This run uses the IHP SG13G2 PDK with a modified .lib file. The gates' delay, capacitance and power values were changed, so the results differ from those of the original IHP SG13G2. The other PDK files (.lef, .gds, wire RC) are unchanged.

[src/rtl/eight_bit_sh_pkg.sv]
// Shared opcode encoding and default width for the eight_bit_sh shift register.
package eight_bit_sh_pkg;

  localparam int DEFAULT_WIDTH = 8;

  typedef enum logic [2:0] {
    OP_HOLD = 3'b000,
    OP_LOAD = 3'b001,
    OP_SHR  = 3'b010,
    OP_SHL  = 3'b011,
    OP_ROR  = 3'b100,
    OP_ROL  = 3'b101,
    OP_ASR  = 3'b110,
    OP_CLR  = 3'b111
  } op_e;

endpackage

[src/rtl/eight_bit_sh_next.sv]
// Combinational next-state for the shift register and its serial-out bit.
// Rotate opcodes exist only when EIGHT_BIT_SH_ROTATE_EN is defined; otherwise they hold.
module eight_bit_sh_next
  import eight_bit_sh_pkg::*;
#(
  parameter int WIDTH = DEFAULT_WIDTH
) (
  input  logic [WIDTH-1:0] q,
  input  logic             so,
  input  logic [WIDTH-1:0] my_input,
  input  logic             shift_input,
  input  logic [2:0]       operation,
  output logic [WIDTH-1:0] q_d,
  output logic             so_d
);

  // NOTE: defaults first so every path assigns q_d/so_d and no latch is inferred;
  // unmatched opcodes (including X/Z) fall through to hold.
  always_comb begin
    q_d  = q;
    so_d = so;
    case (operation)
      OP_LOAD: begin
        q_d  = my_input;
        so_d = 1'b0;
      end
      OP_SHR: begin
        q_d  = {shift_input, q[WIDTH-1:1]};
        so_d = q[0];
      end
      OP_SHL: begin
        q_d  = {q[WIDTH-2:0], shift_input};
        so_d = q[WIDTH-1];
      end
`ifdef EIGHT_BIT_SH_ROTATE_EN
      OP_ROR: begin
        q_d  = {q[0], q[WIDTH-1:1]};
        so_d = q[0];
      end
      OP_ROL: begin
        q_d  = {q[WIDTH-2:0], q[WIDTH-1]};
        so_d = q[WIDTH-1];
      end
`endif
      OP_ASR: begin
        q_d  = {q[WIDTH-1], q[WIDTH-1:1]};
        so_d = q[0];
      end
      OP_CLR: begin
        q_d  = '0;
        so_d = 1'b0;
      end
      default: ;
    endcase
  end

endmodule

[src/rtl/eight_bit_sh.sv]
// Registered WIDTH-bit shift/rotate register with serial output; state flops and reset only.
// Optional rotate opcodes are enabled by defining EIGHT_BIT_SH_ROTATE_EN.
module eight_bit_sh
  import eight_bit_sh_pkg::*;
#(
  parameter int WIDTH = DEFAULT_WIDTH
) (
  input  logic [WIDTH-1:0] myInput,
  input  logic             shift_input,
  input  logic [2:0]       operation,
  input  logic             clk,
  output logic             shift_output,
  output logic [WIDTH-1:0] myOutput,
  input  logic             rst
);

  logic [WIDTH-1:0] q_q, q_d;
  logic             so_q, so_d;

  eight_bit_sh_next #(.WIDTH(WIDTH)) u_next (
    .q           (q_q),
    .so          (so_q),
    .my_input    (myInput),
    .shift_input (shift_input),
    .operation   (operation),
    .q_d         (q_d),
    .so_d        (so_d)
  );

  // NOTE: state uses non-blocking assignments; reset is synchronous and overrides any opcode.
  always_ff @(posedge clk) begin
    if (rst) begin
      q_q  <= '0;
      so_q <= 1'b0;
    end else begin
      q_q  <= q_d;
      so_q <= so_d;
    end
  end

  assign myOutput     = q_q;
  assign shift_output = so_q;

endmodule

[config.mk]
export PLATFORM = ihp-sg13g2
export DESIGN_NAME = eight_bit_sh
export DESIGN_NICKNAME = d
export VERILOG_FILES = /design/src/rtl/eight_bit_sh_pkg.sv /design/src/rtl/eight_bit_sh_next.sv /design/src/rtl/eight_bit_sh.sv
export SDC_FILE = /design/constraint.sdc
export NUM_CORES = 1
export LEC_CHECK = 0
export ABC_AREA = 1
export BUFFER_PORTS_ARGS = -buffer_cell sg13g2_buf_2
export CORE_AREA = 18 18 81 84
export DETAILED_ROUTE_END_ITERATION = 10
export DIE_AREA = 0 0 99 102
export LIB_FILES = /design/modified/sg13g2_stdcell_typ_1p20V_25C.lib
export MAX_ROUTING_LAYER = Metal4
export RECOVER_POWER = 25
export SLEW_MARGIN = 5
export SYNTH_ARGS = -nofsm -noshare
export SYNTH_HDL_FRONTEND = slang
export SYNTH_HIERARCHICAL = 1
export SYNTH_SLANG_ARGS = --single-unit
export TNS_END_PERCENT = 30
[constraint.sdc]
create_clock -name clk -period 1.2 [get_ports clk]
set_input_delay 0.24 -clock clk [delete_from_list [all_inputs] [get_ports clk]]
set_output_delay 0.24 -clock clk [all_outputs]
set_load 0.05 [all_outputs]
[ihp-sg13g2_excerpts/config.mk]
# From ihp-sg13g2/config.mk (excerpt)
# The design's config.mk overrides what is set with ?=.
export DONT_USE_CELLS += \
sg13g2_lgcp_1 \
sg13g2_sighold \
sg13g2_slgcp_1 \
sg13g2_dfrbp_2
export MIN_ROUTING_LAYER    ?= Metal2
export MAX_ROUTING_LAYER    ?= Metal5
[ihp-sg13g2_excerpts/tech.lef]
# From ihp-sg13g2/lef/sg13g2_tech.lef (excerpt)
LAYER Metal2
  TYPE ROUTING ;
  DIRECTION VERTICAL ;
  PITCH 0.48 ;
  WIDTH 0.20 ;
END Metal2
LAYER Metal3
  TYPE ROUTING ;
  DIRECTION HORIZONTAL ;
  PITCH 0.42 ;
  WIDTH 0.20 ;
END Metal3
LAYER Metal4
  TYPE ROUTING ;
  DIRECTION VERTICAL ;
  PITCH 0.48 ;
  WIDTH 0.20 ;
END Metal4
LAYER Metal5
  TYPE ROUTING ;
  DIRECTION HORIZONTAL ;
  PITCH 0.42 ;
  WIDTH 0.20 ;
END Metal5
# From ihp-sg13g2/lef/sg13g2_stdcell.lef (excerpt)
SITE CoreSite
  CLASS CORE ;
  SIZE 0.48 BY 3.78 ;
END CoreSite
[ihp-sg13g2_excerpts/setRC.tcl]
# From ihp-sg13g2/setRC.tcl (excerpt)
# Resistance in kohm and capacitance in pF, per um of wire. Final timing uses extracted values instead.
set_layer_rc -layer Metal2 -resistance 2.53519E-03 -capacitance 1.69121E-04
set_layer_rc -layer Metal3 -resistance 1.54329E-03 -capacitance 1.82832E-04
set_layer_rc -layer Metal4 -resistance 6.31424E-04 -capacitance 1.66454E-04
set_layer_rc -layer Metal5 -resistance 6.84051E-04 -capacitance 8.57431E-05
set_wire_rc -signal -resistance 2.07259E-03 -capacitance 1.73072E-04
set_wire_rc -clock -resistance 2.48603E-03 -capacitance 1.44812E-04
[ihp-sg13g2_excerpts/modified/cells.lib]
/* Modified .lib (not the original IHP SG13G2 values) */
/* Excerpt of the modified library that the flow read. It holds, for a selection of cell families,
   the type with the most total area after synthesis of run 1. It also covers part of the worst
   setup path after layout of run 1. Delay tables are given for some arcs of that path, cut to the
   rows and columns near its slews and loads. Further tables are examples, with their first few
   index points only. Other cells, attributes and tables are omitted. */
/* /design/modified/sg13g2_stdcell_typ_1p20V_25C.lib (modified) */
library (sg13g2_stdcell_typ_1p20V_25C) {
  delay_model : table_lookup;
  capacitive_load_unit (1,pf);
  leakage_power_unit : "1pW";
  time_unit : "1ns";
  voltage_unit : "1V";
  nom_voltage : 1.2;
  power_lut_template (POWER_7x7ds1) {
    variable_1 : input_transition_time;
    variable_2 : total_output_net_capacitance;
  }
  lu_table_template (TIMING_DELAY_7x7ds1) {
    variable_1 : input_net_transition;
    variable_2 : total_output_net_capacitance;
  }
  power_lut_template (passive_POWER_7x1ds1) {
    variable_1 : input_transition_time;
  }
  cell (sg13g2_buf_2) {
    area : 9.072;
    pin (X) {
      direction : "output";
      function : "A";
      timing () {
        related_pin : "A";
        timing_sense : positive_unate;
        timing_type : combinational;
        cell_fall (TIMING_DELAY_7x7ds1) {
          index_1 ("0.0186, 0.0966");
          index_2 ("0.001, 0.0468");
          values ( \
            "0.0506696, 0.101731", \
            "0.0807828, 0.132924" \
          );
        }
      }
    }
    pin (A) {
      direction : "input";
      capacitance : 0.0028288;
      rise_capacitance : 0.00287604;
      fall_capacitance : 0.00278156;
    }
  }
  cell (sg13g2_dfrbpq_1) {
    area : 48.9888;
    cell_leakage_power : 801.51;
    pin (Q) {
      direction : "output";
      function : "IQ";
      timing () {
        related_pin : "CLK";
        timing_sense : non_unate;
        timing_type : rising_edge;
        cell_rise (TIMING_DELAY_7x7ds1) {
          index_1 ("0.0186, 0.0966, 0.174");
          index_2 ("0.001, 0.0234");
          values ( \
            "0.168817, 0.23928", \
            "0.209394, 0.280478", \
            "0.237116, 0.30807" \
          );
        }
      }
    }
    pin (CLK) {
      direction : "input";
      capacitance : 0.00335131;
      rise_capacitance : 0.00359291;
      fall_capacitance : 0.00306944;
      internal_power () {
        rise_power (passive_POWER_7x1ds1) {
          index_1 ("0.0186, 0.0966");
          values ( \
            "0.0101631, 0.00980766" \
          );
        }
      }
    }
    pin (D) {
      direction : "input";
      capacitance : 0.00171774;
      rise_capacitance : 0.00170553;
      fall_capacitance : 0.00172996;
    }
    pin (RESET_B) {
      direction : "input";
      capacitance : 0.00615486;
      rise_capacitance : 0.00616687;
      fall_capacitance : 0.00614484;
    }
    ff (IQ,IQN) {
      clear : "RESET_B'";
      clocked_on : "CLK";
      next_state : "D";
    }
  }
  cell (sg13g2_inv_1) {
    area : 5.4432;
    cell_leakage_power : 73.7137;
    pin (Y) {
      direction : "output";
      function : "!(A)";
      timing () {
        related_pin : "A";
        timing_sense : negative_unate;
        timing_type : combinational;
        cell_rise (TIMING_DELAY_7x7ds1) {
          index_1 ("0.0186, 0.0966, 0.174");
          index_2 ("0.001, 0.0234, 0.039");
          values ( \
            "0.0242663, 0.100178, 0.151202", \
            "0.0470034, 0.150307, 0.203364", \
            "0.058362, 0.190015, 0.24926" \
          );
        }
        cell_fall (TIMING_DELAY_7x7ds1) {
          index_1 ("0.0186, 0.0966");
          index_2 ("0.001, 0.0234, 0.039");
          values ( \
            "0.0234629, 0.0851349, 0.125797", \
            "0.0468274, 0.139063, 0.183469" \
          );
        }
      }
    }
    pin (A) {
      direction : "input";
      capacitance : 0.00301082;
      rise_capacitance : 0.00306516;
      fall_capacitance : 0.0029565;
    }
  }
  cell (sg13g2_nand2_1) {
    area : 7.2576;
    cell_leakage_power : 129.993;
    pin (Y) {
      direction : "output";
      function : "!(A*B)";
      timing () {
        related_pin : "A";
        timing_sense : negative_unate;
        timing_type : combinational;
        cell_fall (TIMING_DELAY_7x7ds1) {
          index_1 ("0.0186, 0.0966");
          index_2 ("0.001, 0.0234");
          values ( \
            "0.0235165, 0.0968308", \
            "0.0412863, 0.129167" \
          );
        }
      }
      internal_power () {
        related_pin : "B";
        rise_power (POWER_7x7ds1) {
          index_1 ("0.0186, 0.0966, 0.174");
          index_2 ("0.001, 0.0234, 0.039");
          values ( \
            "0.0017647, 0.00189817, 0.00187584", \
            "0.00162669, 0.00177502, 0.00177972", \
            "0.00173194, 0.00171923, 0.0017528" \
          );
        }
      }
    }
    pin (A) {
      direction : "input";
      capacitance : 0.00392486;
      rise_capacitance : 0.00398159;
      fall_capacitance : 0.00386814;
    }
    pin (B) {
      direction : "input";
      capacitance : 0.00405024;
      rise_capacitance : 0.0042106;
      fall_capacitance : 0.00388987;
    }
  }
  cell (sg13g2_nand2b_1) {
    area : 9.072;
    pin (Y) {
      direction : "output";
      function : "!(!A_N*B)";
      timing () {
        related_pin : "B";
        timing_sense : negative_unate;
        timing_type : combinational;
        cell_rise (TIMING_DELAY_7x7ds1) {
          index_1 ("0.0186, 0.0966");
          index_2 ("0.001, 0.0234");
          values ( \
            "0.0204022, 0.07058", \
            "0.0408246, 0.104386" \
          );
        }
      }
    }
    pin (A_N) {
      direction : "input";
      capacitance : 0.00304936;
      rise_capacitance : 0.00309006;
      fall_capacitance : 0.00300867;
    }
    pin (B) {
      direction : "input";
      capacitance : 0.0041145;
      rise_capacitance : 0.00427545;
      fall_capacitance : 0.00395357;
    }
  }
  cell (sg13g2_nand3_1) {
    area : 9.072;
    pin (Y) {
      direction : "output";
      function : "!(A*B*C)";
      timing () {
        related_pin : "A";
        timing_sense : negative_unate;
        timing_type : combinational;
        cell_fall (TIMING_DELAY_7x7ds1) {
          index_1 ("0.0186, 0.0966");
          index_2 ("0.001, 0.0234, 0.039");
          values ( \
            "0.0342651, 0.14059, 0.213179", \
            "0.0541481, 0.169323, 0.242326" \
          );
        }
      }
    }
    pin (A) {
      direction : "input";
      capacitance : 0.00391649;
      rise_capacitance : 0.00396541;
      fall_capacitance : 0.00386757;
    }
    pin (B) {
      direction : "input";
      capacitance : 0.00409291;
      rise_capacitance : 0.00423628;
      fall_capacitance : 0.00394954;
    }
    pin (C) {
      direction : "input";
      capacitance : 0.00405167;
      rise_capacitance : 0.00421634;
      fall_capacitance : 0.003887;
    }
  }
  cell (sg13g2_nor2_2) {
    area : 10.8864;
    cell_leakage_power : 223.912;
    pin (Y) {
      direction : "output";
      function : "!(A+B)";
      timing () {
        related_pin : "B";
        timing_sense : negative_unate;
        timing_type : combinational;
        cell_rise (TIMING_DELAY_7x7ds1) {
          index_1 ("0.0186, 0.0966");
          index_2 ("0.001, 0.0234, 0.039");
          values ( \
            "0.0388261, 0.124146, 0.181219", \
            "0.0644811, 0.166552, 0.224906" \
          );
        }
      }
      internal_power () {
        related_pin : "B";
        rise_power (POWER_7x7ds1) {
          index_1 ("0.0186, 0.0966");
          index_2 ("0.001, 0.0234");
          values ( \
            "0.00482606, 0.00574398", \
            "0.00477122, 0.00509809" \
          );
        }
      }
    }
    pin (A) {
      direction : "input";
      capacitance : 0.00586135;
      rise_capacitance : 0.00581518;
      fall_capacitance : 0.00590753;
    }
    pin (B) {
      direction : "input";
      capacitance : 0.00566036;
      rise_capacitance : 0.00580863;
      fall_capacitance : 0.00551209;
    }
  }
  cell (sg13g2_tiehi) {
    area : 7.2576;
    cell_leakage_power : 72.5826;
    pin (L_HI) {
      direction : "output";
      function : "1";
    }
  }
}
Results with the modified .lib:
The excerpt's cells in the synthesized netlist of run 1.
Cells by type: dfrbpq_1 (number 9, area 440.9 um^2); nand2_1 (number 51, area 370.1 um^2); nor2_2 (number 11, area 119.8 um^2); inv_1 (number 15, area 81.6 um^2); nand2b_1 (number 8, area 72.6 um^2); nand3_1 (number 2, area 18.1 um^2); tiehi (number 1, area 7.3 um^2); types not in the excerpt (7) (number 9, area 99.8 um^2); total (number 106, area 1210.2 um^2).

Worst setup path after layout of run 1, arc by arc. Extracted parasitics: loads include the wires, and delays are computed at the effective capacitance, not at the whole load.

Path type: in2reg. Arrival at the input port: 0.2400 ns.

Arcs: buf_2 (timing arc A to X, transitions fall to fall, wire delay to the input 0.0001 ns, input transition 0.0002 ns, fanout 2, load 0.0287 pF, arc delay 0.0741 ns, arrival at the output 0.3142 ns); inv_8 (timing arc A to Y, transitions fall to rise, wire delay to the input 0.0003 ns, input transition 0.0459 ns, fanout 4, load 0.0229 pF, arc delay 0.0357 ns, arrival at the output 0.3502 ns); nand3_1 (timing arc A to Y, transitions rise to fall, wire delay to the input 0.0002 ns, input transition 0.0277 ns, fanout 1, load 0.0035 pF, arc delay 0.0486 ns, arrival at the output 0.3990 ns); inv_1 (timing arc A to Y, transitions fall to rise, wire delay to the input 0.0000 ns, input transition 0.0440 ns, fanout 5, load 0.0306 pF, arc delay 0.1400 ns, arrival at the output 0.5390 ns); buf_1 (timing arc A to X, transitions rise to rise, wire delay to the input 0.0004 ns, input transition 0.1535 ns, fanout 5, load 0.0262 pF, arc delay 0.1433 ns, arrival at the output 0.6827 ns); nand2_1 (timing arc A to Y, transitions rise to fall, wire delay to the input 0.0002 ns, input transition 0.0941 ns, fanout 1, load 0.0062 pF, arc delay 0.0608 ns, arrival at the output 0.7438 ns); nand2_1 (timing arc B to Y, transitions fall to rise, wire delay to the input 0.0001 ns, input transition 0.0450 ns, fanout 1, load 0.0041 pF, arc delay 0.0349 ns, arrival at the output 0.7788 ns); inv_1 (timing arc A to Y, transitions rise to fall, wire delay to the input 0.0000 ns, input transition 0.0268 ns, fanout 1, load 0.0048 pF, arc delay 0.0369 ns, arrival at the output 0.8157 ns); nand2b_1 (timing arc B to Y, transitions fall to rise, wire delay to the input 0.0000 ns, input transition 0.0260 ns, fanout 1, load 0.0036 pF, arc delay 0.0283 ns, arrival at the output 0.8441 ns); inv_1 (timing arc A to Y, transitions rise to fall, wire delay to the input 0.0000 ns, input transition 0.0233 ns, fanout 1, load 0.0062 pF, arc delay 0.0397 ns, arrival at the output 0.8838 ns); nor2_2 (timing arc B to Y, transitions fall to rise, wire delay to the input 0.0000 ns, input transition 0.0302 ns, fanout 1, load 0.0030 pF, arc delay 0.0505 ns, arrival at the output 0.9344 ns).

Arrival time: 0.9344 ns. Required time: 1.2113 ns. Setup slack: 0.2769 ns.

Results with the modified .lib:
==> impl_metrics.env, run 1 <==
export IMPL_status="complete, no violations"
export IMPL_critPathLaunch="operation[2]"
export IMPL_die_x_um=99
export IMPL_cts_root_buf="buf_2"
export IMPL_slowest_delay_ps=140
export IMPL_die_y_um=102
export IMPL_avgSynthCellArea_um2=11.4
export IMPL_p_per_area_nw_per_um2=423
export IMPL_hpwl_um=2070
export IMPL_cts_setup_buffers=0
export IMPL_grt_max_degree=9
export IMPL_min_delay_start="rst"
export IMPL_drv_fanout=0
export IMPL_drt_iter0_drc=35
export IMPL_timing_critical_path_slowest_stage_cell="inv_1"
export IMPL_area_growth_syn_to_layout_pct=25.2
export IMPL_worst_pin_slew_ps=217
export IMPL_grt_pass1_wl_um=4370
export IMPL_cap_violations=0
export IMPL_ir_drop_uv=3030
export IMPL_placeableCoreArea_um2=4010
export IMPL_hold_viol=0
export IMPL_place_gp_congestion=0.623
export IMPL_clock_latency_ps=140
export IMPL_setup_viol=0
export IMPL_fin_skew_ps=3.28
export IMPL_path_cells="buf_2 -> inv_8 -> nand3_1 -> inv_1 -> buf_1 -> nand2_1 -> nand2_1 -> inv_1 -> nand2b_1 -> inv_1 -> nor2_2"
export IMPL_arrival_ps=930
export IMPL_cp_end_kind="register"
export IMPL_num_vias=663
export IMPL_initial_utilization_pct=30.2
export IMPL_ant_nets=0
export IMPL_drc_errors=0
export IMPL_post_route_period_util_pct=76.9
export IMPL_tap_cells=0
export IMPL_utilization_pct=37.8
export IMPL_insertedDiodeCount=0
export IMPL_die_area_um2=10100
export IMPL_first_global_vias=718
export IMPL_first_pass_iters=4
export IMPL_overflow=0
export IMPL_portBuffers=22
export IMPL_io_pins=23
export IMPL_htree_levels=1
export IMPL_antenna_found_initial=0
export IMPL_r2r_start="myOutput[0]"
export IMPL_track_usage_pct=5.46
export IMPL_fin_nets=158
export IMPL_via_per_inst=4.64
export IMPL_ys_warn_count=4
export IMPL_cts_buffers=3
export IMPL_maxSlewViolCount=0
export IMPL_fmax_mhz=1080
export IMPL_synth_area_um2=1210
export IMPL_ys_ff_latch=9
export IMPL_cts_sinks=9
export IMPL_cpMostUsedCell="inv_1"
export IMPL_postCtsResizedCells=0
export IMPL_drive_gt1_share_pct=27.3
export IMPL_setup_tns_ps=0
export IMPL_startpoint_type="input pin"
export IMPL_rsz0062_at_grt="no"
export IMPL_clockBufferDepth=2
export IMPL_cts_clk_slew_worst_paths_ps=50
export IMPL_syn_inst=106
export IMPL_wirelength_um=2500
export IMPL_crit_required_ps=1210
export IMPL_maxSlewHeadroom_pct=91.3
export IMPL_ys_seq_area_share_pct=36.4
export IMPL_min_path_type="input pin to register"
export IMPL_cts_tree="built"
export IMPL_cts_hold_buf=0
export IMPL_worst_setup_path_type="input pin to register"
export IMPL_path_max_fanout=5
export IMPL_wire_per_inst_um=17.5
export IMPL_synth_cell_types=14
export IMPL_leakage_nw=205
export IMPL_rows=17
export IMPL_min_period_ps=923
==> final cells by class <==
class | instances | area [um2]
Sequential cell | 9 | 441
Clock inverter | 1 | 5.44
Timing Repair Buffer | 25 | 216
Multi-Input combinational cell | 76 | 630
Inverter | 20 | 131
Tie cell | 9 | 65.3
Clock buffer | 3 | 27.2
Fill cell | 279 | 2490
==> kinds of logic (layout without fill, tap and decap cells) <==
logic type / after synthesis / count (layout) / synth area share (%)
and+or+nand+nor: 76 / 76 / 52.0
buffers and inverters: 20 / 49 / 10.9
DFF: 9 / 9 / 36.4
other: 1 / 9 / 0.600
==> power breakdown <==
part	internal, W	switching (W)	total, W
logic	0.0000391	0.0000671	0.000106
registers	0.000383	0.00000753	0.000391
clock network	0.0000683	0.0000749	0.000143
==> worst max-delay path, delay by kind of cell <==
family / cells / cell delay (ps)
buffers and inverters: 6 / 470
and+or+nand+nor: 5 / 220
==> per-stage QoR <==
step	setup slack [ps]	hold WS (ps)	total power, W	instances	instance area [um2]
after floorplan	390	302	0.000455	114	1270
after global placement	202	405	0.000502	139	1490
after detailed placement	195	393	0.000504	139	1490
after CTS	342	260	0.000649	143	1520
after global routing	183	261	0.000672	143	1520
final	277	264	0.000640	143	1520
==> state kept, by name (all words and copies together), names as in the netlist <==
name,count
myOutput,8
shift_output,1
==> routing by layer <==
metal   up-vias  routed length [um]  global-route usage, %  share of wire [%]
Metal5        -                   0                      -                  0
Metal4        0                  31                      0                1.2
Metal3       12                1040                   6.17                 41
Metal2      275                1430                   10.0                 57
Metal1      376                   -                      -                  -
==> path summary, 6_finish.rpt <==
kind / endpoint / slack (ps) / depth (start not counted)
setup / recovery: myOutput[3] / 280 / 11
setup reg to reg: myOutput[1] / 560 / 5
hold reg to reg: shift_output / 400 / 4
hold / removal: myOutput[3] / 260 / 2
==> cell usage after synthesis <==
cell      count  area (um2)
dfrbpq_1      9         441
inv_1        15        81.6
inv_2         3        21.8
inv_4         1        10.9
inv_8         1        18.1
nand2_1      51         370
nand2_2       1        10.9
nand2b_1      8        72.6
nand2b_2      1        14.5
nand3_1       2        18.1
nand3b_1      1        12.7
nand4_1       1        10.9
nor2_2       11         120
tiehi         1        7.26
==> layout by cell type, fill, tap and decap left out <==
cell / netlist / routed
nand3_1: 2 / 2
nand2_2: 1 / 1
dfrbpq_1: 9 / 9
inv_1: 15 / 17
nand2_1: 51 / 51
inv_8: 1 / 1
nand2b_2: 1 / 1
inv_2: 3 / 2
nor2_2: 11 / 11
buf_1: 0 / 6
buf_2: 0 / 22
tiehi: 1 / 9
nand4_1: 1 / 1
inv_4: 1 / 1
nand3b_1: 1 / 1
nand2b_1: 8 / 8
No activity file was read; power rests on OpenSTA's default activity.
==> run 2: changes to the inputs <==
--- a/config.mk
+++ b/config.mk
@@ -5,7 +5,7 @@
 export SDC_FILE = /design/constraint.sdc
 export NUM_CORES = 1
 export LEC_CHECK = 0
-export ABC_AREA = 1
+export ABC_AREA = 0
 export BUFFER_PORTS_ARGS = -buffer_cell sg13g2_buf_2
 export CORE_AREA = 18 18 81 84
 export DETAILED_ROUTE_END_ITERATION = 10
==> constraint.sdc (replaced) <==
create_clock -name clk -period 0.8 [get_ports clk]
set_input_delay 0.16 -clock clk [delete_from_list [all_inputs] [get_ports clk]]
set_output_delay 0.16 -clock clk [all_outputs]
set_load 0.05 [all_outputs]
Results with the modified .lib:
==> run 2 against run 1 <==
  * The flow now finishes with violations (negative setup slack)
  * Largest power group unchanged
  * Die area unchanged
  * Flip-flop and latch count is the same
  * Area after synthesis up 1.9%
  * Register-to-register slack worse by 600 ps
==> impl_metrics.env, run 2 <==
export IMPL_fin_skew_ps=12.5
export IMPL_track_usage_pct=5.60
export IMPL_min_period_ps=844
export IMPL_cts_hold_buf=0
export IMPL_cts_tree="built"
export IMPL_maxUsedRoutingLayer="Metal4"
export IMPL_utilization_pct=42.3
export IMPL_drive_gt1_share_pct=48.8
export IMPL_dp_slack_ps=-190
export IMPL_startpoint_type="input pin"
export IMPL_first_global_vias=692
export IMPL_place_gp_congestion=0.600
export IMPL_ys_warn_count=4
export IMPL_drv_fanout=0
export IMPL_clock_latency_ps=150
export IMPL_insertedDiodeCount=0
export IMPL_drc_errors=0
export IMPL_setup_viol=8
export IMPL_num_vias=643
export IMPL_antenna_found_initial=0
export IMPL_yosysMostFrequentCell="nor2b_2"
export IMPL_grt_max_degree=8
export IMPL_avgSynthCellArea_um2=17.4
export IMPL_io_pins=23
export IMPL_die_area_um2=10100
export IMPL_cap_violations=0
export IMPL_clockBufferDepth=2
export IMPL_grt_pass1_wl_um=4310
export IMPL_leakage_nw=199
export IMPL_layout_commonest_cell="buf_2"
export IMPL_worst_r2r_cell_count=4
export IMPL_path_max_fanout=4
export IMPL_synth_cell_types=20
export IMPL_drt_metal2_wl_um=1600
export IMPL_arrival_ps=870
export IMPL_wl_metal4_um=84
export IMPL_synth_ff_type="dfrbpq_1"
export IMPL_worst_pin_slew_ps=240
export IMPL_drt_iter0_drc=72
export IMPL_ir_drop_uv=6290
export IMPL_cp_end_kind="register"
export IMPL_hold_viol=0
export IMPL_post_route_period_util_pct=105
export IMPL_overflow=0
export IMPL_crit_required_ps=820
export IMPL_initial_utilization_pct=30.8
export IMPL_violations="negative setup slack"
export IMPL_die_x_um=99
export IMPL_placeableCoreArea_um2=4010
export IMPL_via_per_inst=5.06
export IMPL_largest_reg_flops=8
export IMPL_p_per_area_nw_per_um2=656
export IMPL_fmax_mhz=1190
export IMPL_synth_area_um2=1230
export IMPL_cts_sinks=9
export IMPL_synth_top_area_share_pct=35.7
export IMPL_worst_setup_path_type="input pin to register"
export IMPL_ys_seq_area_share_pct=35.7
export IMPL_synth_area_leaders="dfrbpq_1, nor2b_2, mux2_2, mux2_1, nor2b_1"
export IMPL_cts_buffers=3
export IMPL_rows=17
export IMPL_cts_root_buf="buf_2"
export IMPL_power_w=0.00111
export IMPL_fin_nets=142
export IMPL_cts_clk_slew_worst_paths_ps=70
export IMPL_min_path_type="input pin to register"
export IMPL_metal3WireLength_um=1040
export IMPL_synth_largest_area_cell="dfrbpq_1"
export IMPL_die_y_um=102
export IMPL_layout_common_cells="buf_2, buf_1, nor2b_2, tiehi, dfrbpq_2"
export IMPL_syn_inst=71
export IMPL_portBuffers=22
export IMPL_ant_nets=0
export IMPL_status="finished, violations left"
export IMPL_ys_ff_latch=9
export IMPL_first_pass_iters=4
export IMPL_hold_depth=2
export IMPL_fin_ws_ps=-43.7
export IMPL_maxSlewViolCount=0
export IMPL_hpwl_um=2180
export IMPL_tap_cells=0
export IMPL_wire_per_inst_um=21.5
export IMPL_yosys_top_cells_count="nor2b_2, dfrbpq_1, nor2b_1, inv_1"
export IMPL_setup_tns_ps=-165
export IMPL_area_growth_syn_to_layout_pct=37.5
export IMPL_rsz0062_at_grt="yes"
export IMPL_maxSlewHeadroom_pct=90.4
export IMPL_htree_levels=1
export IMPL_wirelength_um=2730
-- run 2: changes by cell type after synthesis, sizes merged, moves of 5 or more --
cell    delta
nor2      -11
nor2b     +17
mux2      +10
nand2     -52
nand2b     -9
a21oi      +5
inv       -14
-- run 2: timing repair --
action                                  4_1_cts  5_1_grt
pin swaps                                     3        1
resized for setup                            14        3
endpoints found under the setup margin        9       10
setup buffers                                 0        1
-- run 2: critical path, cell delays in order --
cell and delay (ps):
buf_2 60, nor2b_1 130, a221oi_1 120, nor4_1 220, nor2b_2 180
-- run 2: layout make-up --
class,count,area (um2)
clock buffers,3,27.2
clock inverters,1,5.44
fillers,269,2310
inverters,6,32.7
multi-input cells,51,670
flip-flops and latches,9,455
tie cells,9,65.3
repair buffers,48,441
-- run 2: metrics by stage --
step / hold slack, ps / cell area, um2 / instances
after floorplan: 218 / 1300 / 79
after global placement: 337 / 1580 / 122
after detailed placement: 333 / 1580 / 122
after CTS: 170 / 1680 / 126
after global routing: 175 / 1700 / 127
final: 167 / 1700 / 127
-- run 2: where the power goes --
part / internal, W / switching, W
clock: 0.000103 / 0.000127
combinational: 0.000158 / 0.000125
sequential: 0.000586 / 0.0000119
total: 0.000847 / 0.000264
-- run 2: per-layer routing --
metal / up-vias / global-route usage, %
Metal5: - / -
Metal1: 356 / -
Metal4: 0 / 0
Metal2: 274 / 11.1
Metal3: 13 / 5.65
-- run 2: worst paths after layout --
check	startpoint	endpoint	slack [ps]
worst max-delay path	operation[1]	myOutput[7]	-40
worst min-delay path	rst	myOutput[7]	170
worst max register to register	myOutput[6]	myOutput[5]	-40
worst min register to register	myOutput[7]	myOutput[7]	510
-- run 2: logic make-up after synthesis --
kind of cell    count (synthesis)  share of synthesized area [%]
buf+inv                        10                           11.3
simple gates                   24                           20.9
flops                           9                           35.7
mux                            10                           15.4
compound gates                 17                           16.0
other cells                     1                          0.588
==> run 3: changes to the inputs <==
--- a/config.mk
+++ b/config.mk
@@ -11,7 +11,6 @@
 export DETAILED_ROUTE_END_ITERATION = 10
 export DIE_AREA = 0 0 99 102
 export LIB_FILES = /design/modified/sg13g2_stdcell_typ_1p20V_25C.lib
-export MAX_ROUTING_LAYER = Metal4
 export RECOVER_POWER = 25
 export SLEW_MARGIN = 5
 export SYNTH_ARGS = -nofsm -noshare
Results with the modified .lib:
==> run 3 against run 2 <==
  * The run still ends with negative setup slack unresolved
  * Sequential share of layout area unchanged
  * Core utilization unchanged
  * Combinational power about the same
  * Register-to-register slack about the same
  * Count of clock-buffer cells in the layout unchanged
  * Sequential power about the same
  * Final area unchanged
  * Clock skew up 1.1 ps
  * Critical endpoint is now myOutput[5]
  * Largest cell class unchanged
==> impl_metrics.env, run 3 (synthesized netlist as in run 2, its figures left out) <==
export IMPL_status="finished, violations left"
export IMPL_violations="negative setup slack"
export IMPL_grt_max_degree=8
export IMPL_post_route_period_util_pct=106
export IMPL_crit_required_ps=830
export IMPL_fin_ws_ps=-45.4
export IMPL_num_vias=653
export IMPL_clkPwrFrac_pct=20.8
export IMPL_insertedDiodeCount=0
export IMPL_first_pass_iters=4
export IMPL_drt_iter0_drc=80
export IMPL_hpwl_um=2180
export IMPL_worst_setup_path_type="register to register"
export IMPL_tap_cells=0
export IMPL_cts_tree="built"
export IMPL_min_period_ps=845
export IMPL_drv_fanout=0
export IMPL_min_path_type="input pin to register"
export IMPL_internal_power_w=0.000847
export IMPL_setup_tns_ps=-190
export IMPL_path_cells="buf_2 -> a221oi_1 -> a21oi_2 -> nor2b_2"
export IMPL_maxSlewViolCount=0
export IMPL_hold_viol=0
export IMPL_initial_utilization_pct=30.8
export IMPL_worst_path_dominant_cell_family="compound AO/OA/AOI/OAI gates"
export IMPL_cap_violations=0
export IMPL_startpoint_type="register"
export IMPL_portBuffers=22
export IMPL_swShare_pct=23.9
export IMPL_whs_ps=167
export IMPL_timing_critical_path_slowest_stage_cell="a221oi_1"
export IMPL_p_per_area_nw_per_um2=656
export IMPL_maxSlewHeadroom_pct=90.2
export IMPL_cts_buffers=3
export IMPL_placeableCoreArea_um2=4010
export IMPL_p_switching_w=0.000266
export IMPL_rows=17
export IMPL_clock_latency_ps=150
export IMPL_drive_gt1_share_pct=48.8
export IMPL_place_gp_congestion=0.481
export IMPL_area_growth_syn_to_layout_pct=37.5
export IMPL_die_area_um2=10100
export IMPL_io_pins=23
export IMPL_drc_errors=0
export IMPL_wl_metal4_um=59
export IMPL_cp_end_kind="register"
export IMPL_largest_reg_flops=8
export IMPL_overflow=0
export IMPL_layout_commonest_cell="buf_2"
export IMPL_setup_viol=8
export IMPL_htree_levels=1
export IMPL_layout_common_cells="buf_2, buf_1, nor2b_2, tiehi, dfrbpq_2"
export IMPL_p_comb_share_pct=25.5
export IMPL_arrival_ps=870
export IMPL_die_x_um=99
export IMPL_die_y_um=102
export IMPL_grt_pass1_wl_um=4300
export IMPL_cts_root_buf="buf_2"
export IMPL_wirelength_um=2740
export IMPL_fin_nets=142
export IMPL_slowest_delay_ps=240
export IMPL_leakage_nw=199
export IMPL_worst_pin_slew_ps=246
export IMPL_path_max_fanout=2
export IMPL_first_global_vias=686
export IMPL_antenna_found_initial=0
export IMPL_ant_nets=0
export IMPL_seq_power_share_pct=53.8
export IMPL_power_w=0.00111
export IMPL_clockBufferDepth=2
export IMPL_rsz0062_at_grt="yes"
export IMPL_cts_sinks=9
export IMPL_fmax_mhz=1180
export IMPL_fin_skew_ps=13.6
export IMPL_crit_buf_inv=1
export IMPL_via_per_inst=5.14
export IMPL_cts_clk_slew_worst_paths_ps=70
export IMPL_drt_metal2_wl_um=1630
export IMPL_track_usage_pct=4.06
export IMPL_ir_drop_uv=6300
export IMPL_metal3WireLength_um=1050
export IMPL_cts_hold_buf=0
export IMPL_wire_per_inst_um=21.6
-- run 3: cell counts in the layout (fill, tap and decap cells not counted) --
Identical to the previous run, type by type.
-- run 3: power groups by stage --
stage          Clock, W  Sequential (W)  Combinational [W]
2_1_floorplan         0        0.000637           0.000149
4_1_cts        0.000238        0.000597           0.000281
3_3_place_gp          0        0.000603           0.000258
3_5_place_dp          0        0.000603           0.000262
5_1_grt        0.000259        0.000599           0.000303
6_report       0.000231        0.000598           0.000284
-- run 3: worst paths after layout --
kind,from,endpoint,slack (ps),cells after the start
worst min-delay path,rst,myOutput[7],170,2
worst max-delay path,myOutput[6],myOutput[5],-50,4
worst max register to register,myOutput[6],myOutput[5],-50,4
worst min register to register,myOutput[7],myOutput[7],510,3
-- run 3: area by class of cell --
type | instances | area (um2)
clock buffer | 3 | 27.2
timing repair buffer | 48 | 441
tie | 9 | 65.3
inverter | 6 | 32.7
fill | 269 | 2310
sequential | 9 | 455
multi-input combinational | 51 | 670
clock inverter | 1 | 5.44
-- run 3: timing repair --
item | CTS | global route
pin swaps | 3 | 1
hold endpoints to repair | 0 | 0
setup endpoints to repair | 9 | 10
gates resized for setup | 14 | 3
setup buffers | 0 | 1
-- run 3: through the flow --
| step | utilization [%] | area, um2 | std cells | setup WS, ps |
|---|---|---|---|---|
| 2_1_floorplan | - | 1300 | 79 | -197 |
| 3_3_place_gp | 39.4 | 1580 | 122 | -175 |
| 3_5_place_dp | 39.4 | 1580 | 122 | -190 |
| 4_1_cts | 41.9 | 1680 | 126 | -32.0 |
| 5_1_grt | 42.3 | 1700 | 127 | -90.6 |
| 6_report | 42.3 | 1700 | 127 | -45.4 |
-- run 3: routing by layer --
metal   vias to the layer above  part of all wire [%]  GRT usage [%]
Metal5                        -                     0              0
Metal4                        0                   2.2              0
Metal3                       11                    38           5.61
Metal2                      286                    59           11.2
Metal1                      356                     -              -
